===== src/rtl/div_16b_seq.sv =====
// Sequential 16-bit radix-2 restoring divider, one quotient bit per clock, 17-cycle latency.
// Define DIV_SIGNED_EN for two's-complement operands (magnitude divide plus sign fixup in DONE).
module div_16b_seq (
   input  logic        clk,
   input  logic        rst,
   input  logic        start,
   input  logic [15:0] dividend,
   input  logic [15:0] divisor,
   output logic        busy,
   output logic        done,
   output logic [15:0] quotient,
   output logic [15:0] remainder,
   output logic        div_by_zero
);

   typedef enum logic [1:0] {IDLE, RUN, DONE} state_t;

   state_t      state;
   logic [15:0] p_reg;
   logic [15:0] q_reg;
   logic [15:0] dsr;
   logic [3:0]  cnt;

`ifdef DIV_SIGNED_EN
   logic [15:0] dvd_raw;
   logic        dvd_neg;
   logic        dsr_neg;
`endif

   // Two-level carry-lookahead: 4-bit group generate/propagate, lookahead across groups.
   function automatic logic [16:0] cla_add16(input logic [15:0] a, input logic [15:0] b,
                                             input logic cin);
      logic [15:0] g;
      logic [15:0] p;
      logic [3:0]  gg;
      logic [3:0]  pg;
      logic [4:0]  gc;
      logic [15:0] c;
      g = a & b;
      p = a ^ b;
      for (int i = 0; i < 4; i++) begin
         gg[i] = g[4*i+3] | (p[4*i+3] & g[4*i+2]) | (p[4*i+3] & p[4*i+2] & g[4*i+1])
               | (p[4*i+3] & p[4*i+2] & p[4*i+1] & g[4*i]);
         pg[i] = &p[4*i +: 4];
      end
      gc[0] = cin;
      gc[1] = gg[0] | (pg[0] & cin);
      gc[2] = gg[1] | (pg[1] & gg[0]) | (pg[1] & pg[0] & cin);
      gc[3] = gg[2] | (pg[2] & gg[1]) | (pg[2] & pg[1] & gg[0]) | (pg[2] & pg[1] & pg[0] & cin);
      gc[4] = gg[3] | (pg[3] & gg[2]) | (pg[3] & pg[2] & gg[1]) | (pg[3] & pg[2] & pg[1] & gg[0])
            | (pg[3] & pg[2] & pg[1] & pg[0] & cin);
      c = '0;
      for (int i = 0; i < 4; i++) begin
         c[4*i] = gc[i];
         for (int j = 0; j < 3; j++) begin
            c[4*i+j+1] = g[4*i+j] | (p[4*i+j] & c[4*i+j]);
         end
      end
      return {gc[4], p ^ c};
   endfunction

   logic [16:0] p_sh;
   logic [16:0] sub_res;
   logic        diff_neg;
   logic [15:0] q_fix;
   logic [15:0] r_fix;

   // P is always below the divisor after an iteration, so its bit 16 stays zero
   // and only the low 16 bits are stored; P' still carries the shifted-out bit.
   always_comb begin
      p_sh     = {p_reg, q_reg[15]};
      sub_res  = cla_add16(p_sh[15:0], ~dsr, 1'b1);
      diff_neg = ~(p_sh[16] ^ sub_res[16]);
   end

   always_comb begin
`ifdef DIV_SIGNED_EN
      q_fix = (dvd_neg ^ dsr_neg) ? (~q_reg + 16'd1) : q_reg;
      r_fix = dvd_neg ? (~p_reg + 16'd1) : p_reg;
      if (dsr == 16'd0) begin
         q_fix = 16'hFFFF;
         r_fix = dvd_raw;
      end
`else
      q_fix = q_reg;
      r_fix = p_reg;
`endif
   end

   always_ff @(posedge clk) begin
      if (rst) begin
         state       <= IDLE;
         busy        <= 1'b0;
         done        <= 1'b0;
         quotient    <= 16'd0;
         remainder   <= 16'd0;
         div_by_zero <= 1'b0;
         p_reg       <= 16'd0;
         q_reg       <= 16'd0;
         dsr         <= 16'd0;
         cnt         <= 4'd0;
`ifdef DIV_SIGNED_EN
         dvd_raw     <= 16'd0;
         dvd_neg     <= 1'b0;
         dsr_neg     <= 1'b0;
`endif
      end else begin
         done <= 1'b0;
         case (state)
            IDLE: begin
               // busy is only still high here during the done cycle
               if (busy) begin
                  busy <= 1'b0;
               end else if (start) begin
`ifdef DIV_SIGNED_EN
                  q_reg   <= dividend[15] ? (~dividend + 16'd1) : dividend;
                  dsr     <= divisor[15] ? (~divisor + 16'd1) : divisor;
                  dvd_raw <= dividend;
                  dvd_neg <= dividend[15];
                  dsr_neg <= divisor[15];
`else
                  q_reg   <= dividend;
                  dsr     <= divisor;
`endif
                  p_reg <= 16'd0;
                  cnt   <= 4'd0;
                  busy  <= 1'b1;
                  state <= RUN;
               end
            end
            RUN: begin
               p_reg <= diff_neg ? p_sh[15:0] : sub_res[15:0];
               q_reg <= {q_reg[14:0], ~diff_neg};
               cnt   <= cnt + 4'd1;
               if (cnt == 4'd15) begin
                  state <= DONE;
               end
            end
            DONE: begin
               quotient    <= q_fix;
               remainder   <= r_fix;
               div_by_zero <= (dsr == 16'd0);
               done        <= 1'b1;
               state       <= IDLE;
            end
            default: state <= IDLE;
         endcase
      end
   end

endmodule

===== config.mk =====
export PLATFORM = ihp-sg13g2
export DESIGN_NAME = div_16b_seq
export DESIGN_NICKNAME = d
export VERILOG_FILES = /design/src/rtl/div_16b_seq.sv
export SDC_FILE = /design/constraint.sdc
export NUM_CORES = 1
export LEC_CHECK = 0
export ABC_AREA = 1
export BUFFER_PORTS_ARGS = -buffer_cell sg13g2_buf_2
export CORE_ASPECT_RATIO = 1.2
export CORE_UTILIZATION = 57
export DETAILED_ROUTE_END_ITERATION = 16
export PLACE_DENSITY = 0.86
export RECOVER_POWER = 50
export SYNTH_ARGS = -nofsm -noshare
export SYNTH_HDL_FRONTEND = slang
export SYNTH_SLANG_ARGS = --single-unit

===== constraint.sdc =====
create_clock -name clk -period 2.4 [get_ports clk]
set_input_delay 0 -clock clk [delete_from_list [all_inputs] [get_ports clk]]
set_output_delay 0 -clock clk [all_outputs]
set_load 0.01 [all_outputs]

==> results of run 1 <==
## report_power, final
part / switching [mW] / internal, mW
Combinational: 0.546 / 0.411
Clock: 0.385 / 0.512
Sequential: 0.0666 / 2.17
Total: 0.997 / 3.09
## worst max-delay path: cells and delay by family, from the launching register on
kind / cells / cell delay [ns]
AOI/OAI and AO/OA: 4 / 0.38
buffers and inverters: 3 / 0.27
DFF: 1 / 0.21
and+or+nand+nor: 26 / 1.67
## layout by cell type, fill, tap and decap left out, drive strengths merged
cell,instances
nand3,10
or2,7
dfrbpq,89
a21oi,83
buf,174
dlygate4sd3,33
xnor2,17
inv,69
nor2b,2
nand2,98
a221oi,1
o21ai,100
tiehi,89
nor4,6
nand2b,2
nand4,9
a21o,1
nor2,14
## stage by stage
step | hold slack, ns | cells
after detailed placement | 0.173 | 702
after floorplan | 0.0995 | 620
after global placement | 0.165 | 702
after CTS | 0.0152 | 793
final | 0.0388 | 804
after global routing | 0.0334 | 804
## timing repair
action | 4_1_cts | 5_1_grt
pin swaps | 1 | 13
resized for setup | 1 | 15
hold buffers | 33 | 0
endpoints found under the hold margin | 41 | 0
setup buffers | 34 | 13
setup endpoints to repair | 14 | 17
## final cells by class
type | instances | area share (%)
Clock buffer | 17 | 3.62
Clock inverter | 7 | 0.352
Inverter | 62 | 3.22
Multi-Input combinational cell | 350 | 29.7
Sequential cell | 89 | 40.4
Tie cell | 89 | 5.97
Timing Repair Buffer | 190 | 16.7
## layer usage
metal,GRT usage (%),vias up,part of all wire (%)
Metal1,-,2280,-
Metal2,27.4,2090,53
Metal3,12.7,236,38
Metal4,0.976,2,9.3
Metal5,0,-,0.0056
## cells by family after synthesis
| logic type | count (synthesis) | synth area share [%] |
|---|---|---|
| xor gates and xnor gates | 17 | 3.04 |
| buffers and inverters | 92 | 6.92 |
| other | 1 | 0.0893 |
| AOI/OAI and AO/OA | 185 | 20.8 |
| and+or+nand+nor | 148 | 15.6 |
| DFF | 89 | 53.6 |
## worst max-delay path by stage
stage	start	to	slack, ns
2_1_floorplan	dsr[0]	p_reg[10]	0.25
3_3_place_gp	dsr[0]	p_reg[2]	0.1
3_5_place_dp	dsr[0]	p_reg[8]	-0.04
4_1_cts	dsr[0]	p_reg[15]	0.002
5_1_grt	dsr[0]	p_reg[14]	-0.54
6_report	dsr[0]	p_reg[14]	-0.29
==> impl_metrics.csv, run 1 <==
group,metric,value,unit
status,outcome,"complete, but fails checks",
status,violations,"max-fanout violations, negative setup slack",
logic_synthesis,syn_avg_cell_area,15.3,um2
sta,drv_fanout,1,
placement,place_area,9510,um2
logic_synthesis,synth-seq-cells,89,
route,viasPerCell,5.73,
finish,utilization,77.6,%
sta,fmax,371,MHz
logic_synthesis,yosys-top-cells-count,"o21ai_1 (100), dfrbpq_1 (89), a21oi_1 (83)",
worst_setup_path,cp_slowest_cell,"dfrbpq_2",
placement,port_buffers,69,
finish,fill_cells,569,
global_route,grt_max_degree,17,
worst_setup_path,critPathKind,"flop to flop",
route,wl_per_cell,22.0,um
finish,final_net_count,834,
finish,regArea,4370,um2
sta,drv_slew,0,
floorplanning,die_width,144,um
logic_synthesis,netlist-cell-type-count,21,
placement,dp_hpwl,12100,um
logic_synthesis,syn_area,8130,um2
floorplanning,core_region_area,13900,um2
floorplanning,dieArea,23900,um2
clocking,path_clk_slew,0.04,ns
min_path,hp-start,"dividend[0]",
floorplanning,die_h,166,um
sta,fin_skew,0.00848,ns
worst_setup_path,arrival,2.90,ns
placement,gp_congestion,0.533,
worst_setup_path,cp_common_cell,"nand2_2",
logic_synthesis,synth-main-ff-cell,"dfrbpq_1",
finish,fin_area,10800,um2
finish,multi_input_area,3210,um2
sta,fin_crit_sh,112,%
worst_setup_path,worstPathMaxFanout,8,
worst_setup_path,r2r-end,"p_reg[14]",
sta,rsz0062_at_grt,"true",
placement,pre_cts_ws,-0.0376,ns
sta,hold_viol,0,
logic_synthesis,synth_most_common_cell,"o21ai_1",
clocking,cts_buffers,17,
route,ant_nets,0,
sta,final-setup-viol-count,17,
clocking,clock_tree.root_cell,"buf_4",
floorplanning,num_rows,34,
sta,finalSetupTns,-3.96,ns
global_route,antenna_found_initial,0,
worst_setup_path,crit_path_start_kind,"flop",
pwr,finalPower,4.09,mW
logic_synthesis,yosys_warnings,1,
pwr,ir_drop,5.21,mV
min_path,min_path_cells,4,
route,vias,4608,
global_route,grtUsageTotal,9.75,%
route,drt_iter0_drc,342,
worst_setup_path,critPathMaxStageDelay,0.21,ns
worst_setup_path,critPathCaptureType,"flop",
floorplanning,taps,0,
finish,area_growth,33.0,%
floorplanning,pin_count,70,
clocking,cts_tree,"done",
route,metal3_wirelength,6690,um
logic_synthesis,ys_seq_area_share,53.6,%
sta,worst_slew_margin_rel,83.5,%
pwr,cellLeakagePower,271,nW
min_path,holdCritPathClass,"input pin to flop",
sta,layout_min_cycle_time,2.69,ns
route,wl_metal4,1640,um
job,drv_cap,0,
global_route,grt_pass1_wl,27100,um
pwr,power.density,378,nW/um2
worst_setup_path,required,2.60,ns
route,drc_errors,0,
logic_synthesis,synth_largest_area_cell,"dfrbpq_1",
sta,fin_ws,-0.293,ns
global_route,grt_pass1_vias,4248,
route,drt_wl_total,17700,um
clocking,cts_max_level,4,
floorplanning,start_util,58.3,%
finish,num_antenna_cells,0,
sta,worst_slew_pin_slew,0.414,ns
clocking,clock_latency,0.34,ns
global_route,grt-ovfl-total,0,
worst_setup_path,rrSetupSlack,-0.29,ns
route,wl_metal2,9370,um
worst_setup_path,r2r_cells,33,
worst_setup_path,worstReg2RegStart,"dsr[0]",
logic_synthesis,yosys-top-cells-area,"dfrbpq_1 (54%), o21ai_1 (11%), a21oi_1 (9.3%), nand2_1 (6.6%), inv_1 (4.0%)",
clocking,ctsLongestPathBuffers,2,
logic_synthesis,synthCells,532,
min_path,hold_end,"q_fix[0]",
logic_synthesis,synth_top_area_share,53.6,%
route,dr.pass1.iters,5,
clocking,cts_num_sinks,89,
finish,drive_gt1_share,11.4,%
Note: power is estimated with default switching activity, not from simulation.
==> inputs of run 2 (changes only) <==
- CORE_UTILIZATION: 57 -> 55
- PLACE_DENSITY: 0.86 -> 0.9
==> run 2 against run 1 <==
  * The run still ends with max-fanout violations, negative setup slack unresolved
  * Fmax about the same
  * Final area increased by 4.2%
  * Global-route usage increased by 1.5 points
  * Via count increased by 9.5%
  * Worst hold slack improved by 0.022 ns
==> impl_metrics.csv, run 2 (synthesis results as in run 1) <==
group,metric,value,unit
route,drt_iter0_drc,476,
clocking,clock_latency,0.34,ns
status,violations,"max-fanout violations, negative setup slack",
clocking,cts_tree,"done",
clocking,path_clk_slew,0.04,ns
finish,num_antenna_cells,0,
sta,rsz0062_at_grt,"true",
sta,fin_skew,0.00741,ns
floorplanning,die_h,168,um
floorplanning,taps,0,
global_route,grtUsagemetal2,31.8,%
sta,drv_fanout,1,
finish,mostFrequentLayoutCells,"buf_1 (168), o21ai_1 (100), tiehi (89)",
worst_setup_path,worstPathMaxFanout,8,
route,vias,5044,
job,drv_cap,0,
floorplanning,start_util,57.3,%
clocking,cts_num_sinks,89,
status,outcome,"complete, but fails checks",
global_route,grt_util_metal3,13.5,%
global_route,grt-ovfl-total,0,
floorplanning,die_width,146,um
route,ant_nets,0,
floorplanning,num_rows,34,
route,wl_per_cell,24.2,um
finish,area_growth,38.6,%
min_path,holdCritPathClass,"input pin to flop",
global_route,antenna_found_initial,0,
route,drc_errors,0,
global_route,globalRoutemetal4Util,2.41,%
placement,place_area,9510,um2
worst_setup_path,critPathKind,"flop to flop",
sta,fin_ws,-0.291,ns
route,viasPerCell,5.87,
floorplanning,pin_count,70,
route,drt_wl_total,20800,um
placement,pre_cts_ws,-0.104,ns
clocking,cts_max_level,4,
finish,fill_cells,530,
worst_setup_path,cp_slowest_cell,"dfrbpq_2",
worst_setup_path,critPathCaptureType,"flop",
sta,fmax,372,MHz
pwr,cellLeakagePower,270,nW
pwr,power.density,384,nW/um2
finish,drive_gt1_share,12.1,%
finish,fin_area,11300,um2
finish,regArea,4370,um2
worst_setup_path,critPathMaxStageDelay,0.20,ns
sta,worst_slew_margin_rel,82.5,%
sta,finalSetupTns,-3.89,ns
floorplanning,dieArea,24500,um2
global_route,grt_pass1_wl,31000,um
sta,fin_crit_sh,112,%
sta,final-setup-viol-count,17,
sta,hold_viol,0,
global_route,grtUsageTotal,11.2,%
finish,multi_input_area,3240,um2
worst_setup_path,crit_path_start_kind,"flop",
finish,layout_commonest_cell,"buf_1",
pwr,ir_drop,6.35,mV
sta,drv_slew,0,
clocking,ctsLongestPathBuffers,2,
global_route,busiest_layer,"Metal2",
route,dr.pass1.iters,5,
placement,gp_congestion,0.525,
sta,worst_slew_pin_slew,0.439,ns
worst_setup_path,cp_common_cell,"nand2_2",
sta,layout_min_cycle_time,2.69,ns
placement,dp_hpwl,12000,um
global_route,grt_pass1_vias,4641,
finish,final_net_count,889,
floorplanning,core_region_area,14200,um2
clocking,clock_tree.root_cell,"buf_4",
worst_setup_path,arrival,2.90,ns
placement,port_buffers,69,
worst_setup_path,required,2.61,ns
clocking,cts_buffers,17,
global_route,grt_max_degree,17,
## run 2: changes by cell type in the layout (fill, tap and decap cells not counted)
cell,change
buf_8,+1
a21oi_1,-4
a21oi_2,+4
nand2_1,-2
nand2_2,+2
dfrbpq_1,-2
dfrbpq_2,+2
buf_1,+51
buf_2,+3
## run 2: final timing paths
path            startpoint            end  slack, ns  depth (start not counted)
max                 dsr[0]       p_reg[3]      -0.29                         34
max reg2reg         dsr[0]       p_reg[3]      -0.29                         34
min            dividend[0]       q_fix[0]       0.06                          4
min reg2reg  remainder[12]  remainder[12]       0.29                          2
## run 2: critical path, delay by kind of cell (launching register included)
kind	cells	cell delay (ns)
and+or+nand+nor	28	1.87
DFF	1	0.20
buffers and inverters	3	0.24
AOI/OAI and AO/OA	3	0.26
## run 2: power by group
| part | internal, mW | switching (mW) | total, mW |
|---|---|---|---|
| Combinational | 0.531 | 0.661 | 1.19 |
| Sequential | 2.17 | 0.0696 | 2.24 |
| Clock | 0.512 | 0.383 | 0.895 |
## run 2: cell type report
type                            count  area share, %
Clock buffer                       17           3.48
Clock inverter                      7          0.338
Inverter                           62           3.09
Multi-Input combinational cell    350           28.8
Sequential cell                    89           38.8
Tie cell                           89           5.73
Timing Repair Buffer              245           19.8
## run 2: repair_timing
| action | CTS | global route |
|---|---|---|
| hold endpoints to repair | 42 | 0 |
| setup buffers | 85 | 29 |
| cloned | 0 | 0 |
| endpoints found under the setup margin | 16 | 17 |
| pin swaps | 6 | 17 |
| hold buffers | 33 | 0 |
| gates resized for setup | 4 | 25 |
## run 2: routing by layer
metal   wire length (um)  part of all wire (%)
Metal5                32                  0.15
Metal2             10700                    52
Metal3              7210                    35
Metal4              2780                    13
## run 2: metrics by stage
stage	cells	utilization, %	hold WS [ns]	total power [mW]
floorplan	620	-	0.0995	2.74
global placement	703	67.0	0.166	2.90
detailed placement	703	67.0	0.177	2.93
CTS	844	78.3	0.0107	4.02
global route	859	79.4	0.0474	4.49
finish	859	79.4	0.0605	4.32
==> inputs of run 3 (changes only) <==
- CORE_UTILIZATION: 55 -> 33
- PLACE_DENSITY: 0.9 -> 0.62
==> run 3 against run 2 <==
  * The flow finishes with violations (max-fanout violations)
  * Critical path depth unchanged
  * Worst hold slack lost 0.034 ns
  * Critical endpoint is now p_reg[2]
  * Clock skew about the same
  * Clock power up 65%
  * Highest routed layer is now Metal4
  * Flip-flop and latch count stayed put
==> impl_metrics.csv, run 3 (synthesis results as in run 1) <==
group,metric,value,unit
global_route,grt_pass1_wl,26400,um
worst_setup_path,startpoint,"dsr[0]",
sta,drv_slew,0,
floorplanning,pin_count,70,
placement,dp_hpwl,12600,um
global_route,grt-ovfl-total,0,
global_route,globalRoutemetal4Util,0.0974,%
floorplanning,die_width,178,um
clocking,clock_tree.root_cell,"buf_8",
status,violations,"max-fanout violations",
worst_setup_path,worstReg2RegStart,"dsr[0]",
sta,worst_slew_pin_slew,0.378,ns
global_route,antenna_found_initial,0,
job,drv_cap,0,
worst_setup_path,cp_slowest_cell,"dfrbpq_2",
worst_setup_path,arrival,2.56,ns
route,drt_wl_total,16300,um
route,wl_metal4,320,um
sta,fmax,419,MHz
clocking,ctsLongestPathBuffers,2,
finish,mostFrequentLayoutCells,"o21ai_1 (100), buf_1 (91), tiehi (89)",
finish,utilization,45.1,%
global_route,grt_util_metal3,9.87,%
worst_setup_path,r2r_cells,34,
sta,fin_ws,0.0125,ns
pwr,cellLeakagePower,886,nW
sta,worst_slew_margin_rel,84.9,%
route,wl_per_cell,21.1,um
placement,pre_cts_ws,-0.0150,ns
placement,dp_cells,703,
status,outcome,"complete, but fails checks",
finish,final_net_count,804,
worst_setup_path,critPathKind,"flop to flop",
worst_setup_path,crit_path_end,"p_reg[2]",
finish,fin_cells,774,
route,viasPerCell,5.27,
sta,hold_viol,0,
clocking,path_clk_slew,0.03,ns
worst_setup_path,r2r-end,"p_reg[2]",
clocking,cts_tree,"done",
floorplanning,core_region_area,24200,um2
sta,final-setup-viol-count,0,
sta,fin_crit_sh,99.5,%
route,vias,4079,
global_route,grt_pass1_vias,4215,
global_route,busiest_layer,"Metal2",
floorplanning,die_h,207,um
floorplanning,start_util,33.5,%
floorplanning,taps,0,
floorplanning,dieArea,36900,um2
route,ant_nets,0,
worst_setup_path,rrSetupSlack,0.01,ns
global_route,grtUsageTotal,6.27,%
route,drt_iter0_drc,139,
clocking,cts_buffers,17,
finish,layout_commonest_cell,"o21ai_1",
route,dr.pass1.iters,4,
worst_setup_path,cp_common_cell,"nand2_2",
floorplanning,num_rows,45,
sta,drv_fanout,1,
placement,port_buffers,69,
finish,drive_gt1_share,12.1,%
worst_setup_path,required,2.58,ns
sta,finalSetupTns,0,ns
finish,fill_cells,1508,
finish,area_growth,34.4,%
min_path,holdCritPathClass,"input pin to flop",
sta,fin_skew,0.00693,ns
worst_setup_path,worstPathMaxFanout,5,
route,drc_errors,0,
clocking,cts_num_sinks,89,
route,wl_metal2,8910,um
worst_setup_path,crit_path_start_kind,"flop",
sta,layout_min_cycle_time,2.39,ns
route,metal3_wirelength,7090,um
worst_setup_path,critPathMaxStageDelay,0.20,ns
finish,num_antenna_cells,0,
placement,gp_congestion,0.540,
pwr,ir_drop,9.88,mV
worst_setup_path,crit_cells,34,
worst_setup_path,critPathCaptureType,"flop",
pwr,power.density,417,nW/um2
sta,rsz0062_at_grt,"true",
clocking,cts_max_level,4,
clocking,clock_latency,0.30,ns
global_route,grt_max_degree,17,
global_route,grtUsagemetal2,15.7,%
worst_setup_path,critPathBufInv,2,
worst_setup_path,crit_family,"simple AND/OR/NAND/NOR gates",
[run 3: worst min path at each step]
| stage | from | endpoint | cells after the start |
|---|---|---|---|
| after floorplan | divisor[11] | dsr[11] | 2 |
| after global placement | divisor[11] | dsr[11] | 3 |
| after detailed placement | divisor[7] | dsr[7] | 3 |
| after CTS | dividend[11] | q_fix[11] | 5 |
| after global routing | dividend[8] | q_fix[8] | 5 |
| final | dividend[11] | q_fix[11] | 5 |
[run 3: power breakdown]
group	internal (mW)	total (mW)	switching (mW)
logic	0.361	0.849	0.487
clock network	1.01	1.48	0.471
registers	2.17	2.23	0.0628
[run 3: per-layer routing]
layer	vias up	share of wire [%]
Metal2	1793	55
Metal5	-	0
Metal3	57	43
Metal4	0	2.0
Metal1	2229	-
[run 3: worst min-delay path: cells and delay by family]
family          cells  cell delay (ns)
compound gates      3             0.19
buf+inv             1             0.06
simple gates        1             0.04
[run 3: final cells by class]
cell class / count / area, um2 / share of cell area [%]
Multi-Input combinational cell: 350 / 3220 / 29.5
Inverter: 62 / 348 / 3.19
Sequential cell: 89 / 4370 / 40.0
Tie cell: 89 / 646 / 5.91
Timing Repair Buffer: 160 / 1550 / 14.2
Clock inverter: 7 / 38.1 / 0.349
Clock buffer: 17 / 749 / 6.86
[run 3: stage by stage]
step / hold WS (ns) / total power, mW / instance area (um2)
3_5_place_dp: 0.176 / 2.95 / 9520
6_report: 0.0264 / 4.56 / 10900
4_1_cts: 0.000416 / 4.48 / 10800
3_3_place_gp: 0.171 / 2.93 / 9520
5_1_grt: 0.0153 / 4.75 / 10900
2_1_floorplan: 0.0995 / 2.74 / 8770
[run 3: what timing repair did]
action	in CTS	in global routing
gates resized for setup	1	14
endpoints found under the hold margin	29	0
setup buffers	2	16
setup endpoints to repair	3	17
pin swaps	1	8
hold buffers	29	0
